==> config.mk <==
export PLATFORM = asap7
export DESIGN_NAME = mac_burst_arbiter
export DESIGN_NICKNAME = d
export VERILOG_FILES = /design/src/rtl/mac_burst_arbiter.sv
export SDC_FILE = /design/constraint.sdc
export NUM_CORES = 1
export LEC_CHECK = 0
export BUFFER_PORTS_ARGS = -buffer_cell BUFx2_ASAP7_75t_R
export CELL_PAD_IN_SITES_DETAIL_PLACEMENT = 0
export CELL_PAD_IN_SITES_GLOBAL_PLACEMENT = 1
export CORE_MARGIN = 1.5
export CORE_UTILIZATION = 41
export CORNER = TC
export DETAILED_ROUTE_END_ITERATION = 8
export HOLD_SLACK_MARGIN = 10.0
export PLACE_DENSITY = 0.87
export RECOVER_POWER = 100
export SETUP_SLACK_MARGIN = 2.0
export SLEW_MARGIN = 15
export SYNTH_ARGS = -nofsm -noshare
export SYNTH_HDL_FRONTEND = slang
export SYNTH_SLANG_ARGS = --single-unit
==> constraint.sdc <==
# times in ps, capacitances in fF
create_clock -name clk -period 890 [get_ports clk]
set_input_delay 178 -clock clk [delete_from_list [all_inputs] [get_ports clk]]
set_output_delay 178 -clock clk [all_outputs]
set_load 2 [all_outputs]
==> src/rtl/mac_burst_arbiter.sv <==
// mac_burst_arbiter: round-robin burst scheduler in front of a shared 4x4 multiply / 8-bit accumulate datapath.
// One burst per grant; the result is held until the consumer accepts it, then IDLE re-arbitrates.
module mac_burst_arbiter #(
  parameter int NREQ = 4,
  parameter int IDW = 2
) (
  input  logic              clk,
  input  logic              rst,
  input  logic [NREQ-1:0]   req_valid,
  input  logic [NREQ-1:0]   req_last,
  input  logic [4*NREQ-1:0] req_a,
  input  logic [4*NREQ-1:0] req_b,
  output logic [NREQ-1:0]   req_ready,
  output logic              res_valid,
  input  logic              res_ready,
  output logic [7:0]        res_data,
  output logic              res_ovf,
  output logic [IDW-1:0]    res_id,
  output logic              busy
);
  typedef enum logic [1:0] {IDLE, RUN, DONE} state_t;
  state_t         state_q;
  logic [IDW-1:0] ptr_q, g_q, pick;
  logic [7:0]     acc_q, prod;
  logic           ovf_q, any_valid, fire;
  logic [3:0]     a_g, b_g;
  logic [8:0]     sum;
  // Scan downward so the nearest valid index after ptr_q is the last one written.
  always_comb begin
    pick = '0;
    any_valid = 1'b0;
    for (int k = NREQ; k >= 1; k--) begin
      if (req_valid[(int'(ptr_q) + k) % NREQ]) begin
        pick = IDW'((int'(ptr_q) + k) % NREQ);
        any_valid = 1'b1;
      end
    end
  end
  assign a_g  = req_a[{g_q, 2'b00} +: 4];
  assign b_g  = req_b[{g_q, 2'b00} +: 4];
  assign prod = {4'b0, a_g} * {4'b0, b_g};
  assign sum  = {1'b0, acc_q} + {1'b0, prod};
  assign fire = (state_q == RUN) && req_valid[g_q];
  always_ff @(posedge clk or posedge rst) begin
    if (rst) begin
      state_q <= IDLE;
      ptr_q   <= IDW'(NREQ - 1);
      g_q     <= '0;
      acc_q   <= '0;
      ovf_q   <= 1'b0;
    end else begin
      unique case (state_q)
        IDLE: if (any_valid) begin
          g_q     <= pick;
          acc_q   <= '0;
          ovf_q   <= 1'b0;
          state_q <= RUN;
        end
        RUN: if (fire) begin
          acc_q <= sum[7:0];
          ovf_q <= ovf_q | sum[8];
          if (req_last[g_q]) state_q <= DONE;
        end
        DONE: if (res_ready) begin
          ptr_q   <= g_q;
          state_q <= IDLE;
        end
        default: state_q <= IDLE;
      endcase
    end
  end
  assign req_ready = (state_q == RUN) ? ({{(NREQ-1){1'b0}}, 1'b1} << g_q) : '0;
  assign res_valid = state_q == DONE;
  assign res_data  = acc_q;
  assign res_ovf   = ovf_q;
  assign res_id    = g_q;
  assign busy      = state_q != IDLE;
endmodule

==> results of run 1 <==
## worst max-delay path: stages, from the launching register on
cell and delay [ps]:
DFFASRHQNx1 107, INVx1 64, OA211x2 65, NOR2x1 32, NAND2x1 23, XOR2x2 39, XNOR2x2 37, FAx1 57
FAx1 81, FAx1 48, INVx1 21, FAx1 36, MAJx2 33, MAJx2 26, INVx1 11, NOR3x1 13
AO221x1 23
## layer usage
| layer | GRT usage [%] | vias up | wire length (um) | part of all wire (%) |
|---|---|---|---|---|
| M6 | 0 | 0 | 0 | 0 |
| M1 | - | 908 | - | - |
| M7 | 0 | - | 0 | 0 |
| M2 | 12.16 | 1193 | 207 | 35 |
| M3 | 11.34 | 120 | 283 | 48 |
| M5 | 2.079 | 0 | 33 | 5.6 |
| M4 | 3.065 | 31 | 68 | 11 |
## flip-flops by register name (all words and copies together), names as in the netlist
register / flops
res_ovf: 1
ptr_q: 2
res_id: 2
res_data: 8
state_q: 2
## cell usage in the layout (no fill, tap or decap), drive strengths merged, types with 5 or more instances in the layout
cell type / netlist / final
MAJ: 7 / 7
AO21: 6 / 6
TIEHI: 1 / 15
FA: 9 / 9
OA21: 5 / 5
XNOR2: 12 / 12
INV: 48 / 48
OA211: 22 / 22
AND2: 9 / 9
AO221: 5 / 5
BUF: 8 / 65
OR3: 10 / 10
NOR2: 15 / 15
NAND2: 33 / 33
AND3: 11 / 11
OAI21: 5 / 5
XOR2: 5 / 5
DFFASRHQN: 15 / 15
## final timing paths
kind                        startpoint           to  depth (start not counted)
min                        res_data[6]  res_data[6]                          1
max reg2reg                  res_id[1]  res_data[7]                         16
min in group asynchronous          rst  res_data[7]                          2
max                          res_id[1]  res_data[7]                         16
max in group asynchronous          rst     ptr_q[1]                          2
min reg2reg                res_data[6]  res_data[6]                          1
## final cells by class
class                   instances  area, um2
flip-flops and latches         15      5.686
inverters                      48      2.100
tie cells                      15     0.6561
well taps                      60      1.750
repair buffers                 61      4.461
fillers                       400      32.32
clock buffers                   4     0.2916
multi-input cells             172      19.65
## stage by stage
stage | setup WS [ps] | utilization [%]
2_1_floorplan | 196.5 | -
3_3_place_gp | 150.8 | 51.33
3_5_place_dp | 140.4 | 51.33
4_1_cts | 169.3 | 51.76
5_1_grt | 114.1 | 51.70
6_report | 154.9 | 51.70
## cells by family after synthesis
| family | Yosys count |
|---|---|
| AO/OA/AOI/OAI | 51 |
| XOR/XNOR | 17 |
| adder cells (fa/ha/maj) | 16 |
| buffers and inverters | 56 |
| flip-flops | 15 |
| other | 1 |
| AND/OR/NAND/NOR | 88 |
==> results.sh, run 1 <==
export IMPL_cap_violations=0
export IMPL_syn_cell_area_um2=28.43
export IMPL_synth_common_cells="46 x INVx1, 33 x NAND2x1, 22 x OA211x2, 15 x DFFASRHQNx1"
export IMPL_clkTransAtPathRegs_ps=28
export IMPL_gp_congestion=0.5217
export IMPL_syn_inst=244
export IMPL_arrival_ps=763
export IMPL_hold_class="flip-flop to flip-flop"
export IMPL_r2r_setup_slack_ps=155
export IMPL_cts_buffers=3
export IMPL_grt_pass1_vias=2229
export IMPL_tns_ps=0
export IMPL_layout_nets=368
export IMPL_post_cts_setup_buffers=0
export IMPL_dr_first_iter_drc_count=21
export IMPL_crit_path_end_kind="flip-flop"
export IMPL_wire_per_inst_um=1.581
export IMPL_routed_via_density=6.005
export IMPL_yosysTopAreaCell="DFFASRHQNx1"
export IMPL_layoutNonFillerInstCount=375
export IMPL_start_util_pct=42.48
export IMPL_boundaryPins=60
export IMPL_worst_slew_pin_slew_ps=217.0
export IMPL_num_vias=2252
export IMPL_post_cts_resized=0
export IMPL_clk_latency_ps=43
export IMPL_clk_path_buf_depth=2
export IMPL_drc_errors=0
export IMPL_final_area_um2=34.60
export IMPL_yosysSeqAreaShare_pct=20.00
export IMPL_synth_comb_area_leader="simple AND/OR/NAND/NOR gates"
export IMPL_hold_ws_ps=55.88
export IMPL_synthFlopType="DFFASRHQNx1"
export IMPL_yosys_area_top_type_share_pct=20.00
export IMPL_hold_viol_final=0
export IMPL_async_flop_share_pct=100.0
export IMPL_maxSlewViolCount=0
export IMPL_port_buffers=59
export IMPL_fmax_mhz=1360
export IMPL_die_height_um=11.33
export IMPL_slew_headroom_pct=32.20
export IMPL_cp_start_kind="flip-flop"
export IMPL_grtUsageTotal_pct=5.855
export IMPL_synth_ff_latch_count=15
export IMPL_min_period_over_period_pct=82.60
export IMPL_dp_cells=371
export IMPL_drt_total_wl_um=593
export IMPL_synth_area_per_cell_um2=0.1165
export IMPL_grt_ovfl_total=0
export IMPL_holdBufCountCts=0
export IMPL_finalSetupViolCount=0
export IMPL_drive_gt1_share_pct=42.22
export IMPL_worstSetupPathType="flip-flop to flip-flop"
export IMPL_finalCriticalPeriod_ps=735.2
export IMPL_synth_cell_types=32
export IMPL_dpl_instance_area_um2=34.35
export IMPL_synth_fa_ha_area_share_pct=9.692
export IMPL_cts_tree="done"
export IMPL_synth_xor_area_share_pct=9.744
export IMPL_synthTopCellsByArea="DFFASRHQNx1 20%, NAND2x1 10%, OA211x2 9.0%"
export IMPL_cts_root_buf="BUFx2"
export IMPL_clock_skew_ps=2.651
export IMPL_rsz0062_at_grt="false"
export IMPL_required_ps=917
export IMPL_grt_pass1_wl_um=990
export IMPL_syn2layout_area_growth_pct=21.69
export IMPL_fp_dieW_um=11.33
export IMPL_post_synth_top_count_cell="INVx1"
export IMPL_row_count=30
export IMPL_grt_max_degree=28
export IMPL_coreArea_um2=66.92
export IMPL_synth_compound_area_share_pct=21.18
export IMPL_dr_pass1_iters=4
export IMPL_status="finished, final reports clean"
export IMPL_diodes=0
export IMPL_h_tree_depth=1
export IMPL_yosysWarnings=1
export IMPL_synthSimpleGateAreaFrac_pct=28.51
export IMPL_ant_nets=0
export IMPL_cp_max_fo=16
export IMPL_dieArea_um2=128.3
export IMPL_hpwlAfterDp_um=507.7
export IMPL_numClockSinks=15
Power of run 1 is left out: the tool's default activity adds up to more than one toggle a clock period on the data nets, which glitch-free logic cannot reach.
==> run 2: changes to the inputs <==
--- a/config.mk
+++ b/config.mk
@@ -5,15 +5,16 @@
 export SDC_FILE = /design/constraint.sdc
 export NUM_CORES = 1
 export LEC_CHECK = 0
+export ABC_AREA = 1
 export BUFFER_PORTS_ARGS = -buffer_cell BUFx2_ASAP7_75t_R
 export CELL_PAD_IN_SITES_DETAIL_PLACEMENT = 0
 export CELL_PAD_IN_SITES_GLOBAL_PLACEMENT = 1
 export CORE_MARGIN = 1.5
-export CORE_UTILIZATION = 41
+export CORE_UTILIZATION = 38
 export CORNER = TC
 export DETAILED_ROUTE_END_ITERATION = 8
 export HOLD_SLACK_MARGIN = 10.0
-export PLACE_DENSITY = 0.87
+export PLACE_DENSITY = 0.84
 export RECOVER_POWER = 100
 export SETUP_SLACK_MARGIN = 2.0
 export SLEW_MARGIN = 15
==> constraint.sdc (replaced) <==
# times in ps, capacitances in fF
create_clock -name clk -period 671 [get_ports clk]
set_input_delay 134.2 -clock clk [delete_from_list [all_inputs] [get_ports clk]]
set_output_delay 134.2 -clock clk [all_outputs]
set_load 2 [all_outputs]
==> run 2 against run 1 <==
Compared with the run above: sequential share of layout area is 2.0 points lower; clock-buffer cell count unchanged; maximum frequency rose by 14%; final area increased by 14%; final cell count grew 14%; global-route usage down 0.27 points; critical path type unchanged; via count up 14%; worst setup slack got worse by 130 ps; core utilization decreased by 3.8 points.
==> results.sh, run 2 <==
export IMPL_status="finished, final reports clean"
export IMPL_mostFrequentLayoutCell="BUFx2"
export IMPL_num_vias=2560
export IMPL_clk_latency_ps=44
export IMPL_critPathSlowestCell="FAx1"
export IMPL_row_count=33
export IMPL_gp_congestion=0.5254
export IMPL_cp_max_fo=7
export IMPL_cp_top_family="adder cells"
export IMPL_drt_total_wl_um=673
export IMPL_finalCriticalPeriod_ps=646.8
export IMPL_cts_tree="done"
export IMPL_swShare_pct=53.14
export IMPL_wire_per_inst_um=1.572
export IMPL_combPwrFrac_pct=86.6
export IMPL_syn_cell_area_um2=32.57
export IMPL_die_height_um=12.26
export IMPL_clkTransAtPathRegs_ps=29
export IMPL_synthFlopType="DFFASRHQNx1"
export IMPL_hpwlAfterDp_um=600.2
export IMPL_fmax_mhz=1546
export IMPL_min_period_over_period_pct=96.40
export IMPL_slew_headroom_pct=56.36
export IMPL_final_cell_mix="66 x BUFx2, 45 x NAND2x1, 42 x INVx1, 34 x NOR2x1, 20 x OAI21x1"
export IMPL_async_flop_share_pct=100.0
export IMPL_numClockSinks=15
export IMPL_cts_buffers=3
export IMPL_synth_xor_area_share_pct=5.416
export IMPL_cap_violations=0
export IMPL_intPower_w=0.0002354
export IMPL_diodes=0
export IMPL_layout_nets=415
export IMPL_ant_nets=0
export IMPL_cp_start_kind="flip-flop"
export IMPL_worstSetupPathType="flip-flop to flip-flop"
export IMPL_r2r_start="res_id[0]"
export IMPL_synth_cell_types=35
export IMPL_reg2reg_depth=17
export IMPL_cts_root_buf="BUFx2"
export IMPL_maxSlewViolCount=0
export IMPL_synth_common_cells="45 x NAND2x1, 40 x INVx1, 35 x NOR2x1, 20 x OAI21x1, 19 x AND2x2"
export IMPL_power_switching_w=0.0002670
export IMPL_power_density_mw_per_mm2=12750
export IMPL_p_leak_nw=28.07
export IMPL_hold_class="flip-flop to flip-flop"
export IMPL_grtUsageTotal_pct=5.583
export IMPL_crit_path_max_incr_delay_ps=91
export IMPL_clock_skew_ps=3.509
export IMPL_synth_compound_area_share_pct=26.28
export IMPL_clkPwrFrac_pct=2.9
export IMPL_crit_top_cell="FAx1"
export IMPL_coreArea_um2=82.27
export IMPL_rsz0062_at_grt="false"
export IMPL_grt_max_degree=21
export IMPL_grt_pass1_wl_mm=1.122
export IMPL_worst_slew_pin_slew_ps=139.6
export IMPL_synth_fa_ha_area_share_pct=6.043
export IMPL_h_tree_depth=1
export IMPL_yosysTopAreaCell="DFFASRHQNx1"
export IMPL_ir_drop_uv=3352
export IMPL_layoutNonFillerInstCount=428
export IMPL_routed_via_density=5.981
export IMPL_drc_errors=0
export IMPL_boundaryPins=60
export IMPL_finalSetupViolCount=0
export IMPL_dieArea_um2=150.3
export IMPL_hold_ws_ps=55.19
export IMPL_holdCritStartpoint="res_data[4]"
export IMPL_largest_register_ffs=8
export IMPL_yosysWarnings=1
export IMPL_clk_path_buf_depth=2
export IMPL_port_buffers=59
export IMPL_synth_comb_area_leader="simple AND/OR/NAND/NOR gates"
export IMPL_r2r_setup_slack_ps=24
export IMPL_required_ps=699
export IMPL_yosysSeqAreaShare_pct=17.46
export IMPL_synth_ff_latch_count=15
export IMPL_drive_gt1_share_pct=34.53
export IMPL_worst_slack_ps=24.17
export IMPL_whs_path_depth=1
export IMPL_start_util_pct=39.59
export IMPL_synthTopCellsByArea="DFFASRHQNx1 17%, NAND2x1 12%, NOR2x1 9.4%"
export IMPL_synthSimpleGateAreaFrac_pct=35.32
export IMPL_hold_viol_final=0
export IMPL_yosys_area_top_type_share_pct=17.46
export IMPL_crit_buf_inv=2
export IMPL_post_synth_top_count_cell="NAND2x1"
export IMPL_dr_first_iter_drc_count=48
export IMPL_syn_inst=286
export IMPL_syn2layout_area_growth_pct=20.95
export IMPL_dp_slack_ps=6.626
export IMPL_dp_cells=423
export IMPL_holdPathEnd="res_data[4]"
export IMPL_p_seq_share_pct=10.4
export IMPL_synth_area_per_cell_um2=0.1139
export IMPL_tns_ps=0
export IMPL_r2r_end="res_data[6]"
export IMPL_crit_chain="BUFx3 -> NOR2x2 -> AOI22x1 -> NAND2x2 -> NAND2x1 -> XNOR2x2 -> XOR2x2 -> FAx1 -> FAx1 -> FAx1 -> INVx1 -> OA21x2 -> OA21x2 -> AND2x2 -> OR3x1 -> NOR2x1 -> AO21x1"
export IMPL_fp_dieW_um=12.26
export IMPL_dr_pass1_iters=3
export IMPL_crit_path_end_kind="flip-flop"
export IMPL_grt_ovfl_total=0
export IMPL_arrival_ps=675
export IMPL_grt_pass1_vias=2516
run 2: cell count changes after synthesis, moves of 8 or more:
cell     before  now
NOR2x1       11   35
AOI21x1       3   14
NAND2x1      33   45
AOI22x1       0    9
OA211x2      22    2
AO21x1        6   14
OAI21x1       5   20
AND2x2        9   19
run 2: power by group through the flow:
| stage | Sequential [W] | Clock, W | Combinational, W |
|---|---|---|---|
| 6_report | 0.0000524 | 0.0000148 | 0.000435 |
| 5_1_grt | 0.0000534 | 0.0000158 | 0.000459 |
| 4_1_cts | 0.0000524 | 0.0000149 | 0.000439 |
| 3_5_place_dp | 0.0000531 | 0 | 0.000439 |
| 3_3_place_gp | 0.0000531 | 0 | 0.000435 |
| 2_1_floorplan | 0.0000481 | 0 | 0.000400 |
run 2: cells by family (layout without fill, tap and decap cells):
| kind of cell | count (synthesis) | count (layout) |
|---|---|---|
| AO/OA/AOI/OAI | 74 | 74 |
| XOR/XNOR | 11 | 11 |
| adder cells (fa/ha/maj) | 10 | 10 |
| buffers and inverters | 52 | 114 |
| flip-flops | 15 | 15 |
| other | 1 | 15 |
| AND/OR/NAND/NOR | 123 | 123 |
run 2: worst max path at each step:
stage,slack (ps),from,cells after the start,to
floorplan,42,req_b[14],17,res_data[6]
global placement,15,req_b[14],18,res_data[6]
detailed placement,7,req_b[14],18,res_data[6]
CTS,5,res_id[0],17,res_data[6]
global route,4,res_id[0],18,res_data[6]
finish,24,res_id[0],17,res_data[6]
run 2: metal layers:
layer | track usage, % | vias to the layer above | wire length (um)
M3 | 10.84 | 115 | 307
M4 | 2.500 | 36 | 53
M1 | - | 1032 | -
M6 | 0 | 0 | 0
M2 | 11.92 | 1377 | 264
M5 | 1.972 | 0 | 48
M7 | 0 | - | 0
run 2: what timing repair did:
action | CTS | global route
endpoints found under the setup margin | 0 | 3
gates resized for setup | 0 | 2
hold buffers | 0 | 0
setup buffers | 0 | 1
run 2: layout make-up:
type                            instances  area [um2]
Multi-Input combinational cell        218       23.85
Sequential cell                        15       5.686
Clock buffer                            4      0.2916
Fill cell                             487       42.88
Timing Repair Buffer                   66       4.986
Tie cell                               15      0.6561
Tap cell                               66       1.925
Inverter                               44       1.997
run 2: through the flow:
step | cell area, um2 | power [W] | utilization [%]
floorplan | 33.18 | 0.0004483 | -
global placement | 39.03 | 0.0004884 | 47.44
detailed placement | 39.03 | 0.0004921 | 47.44
CTS | 39.32 | 0.0005066 | 47.79
global route | 39.40 | 0.0005282 | 47.88
finish | 39.40 | 0.0005025 | 47.88
No activity file was read; power rests on OpenSTA's default activity.
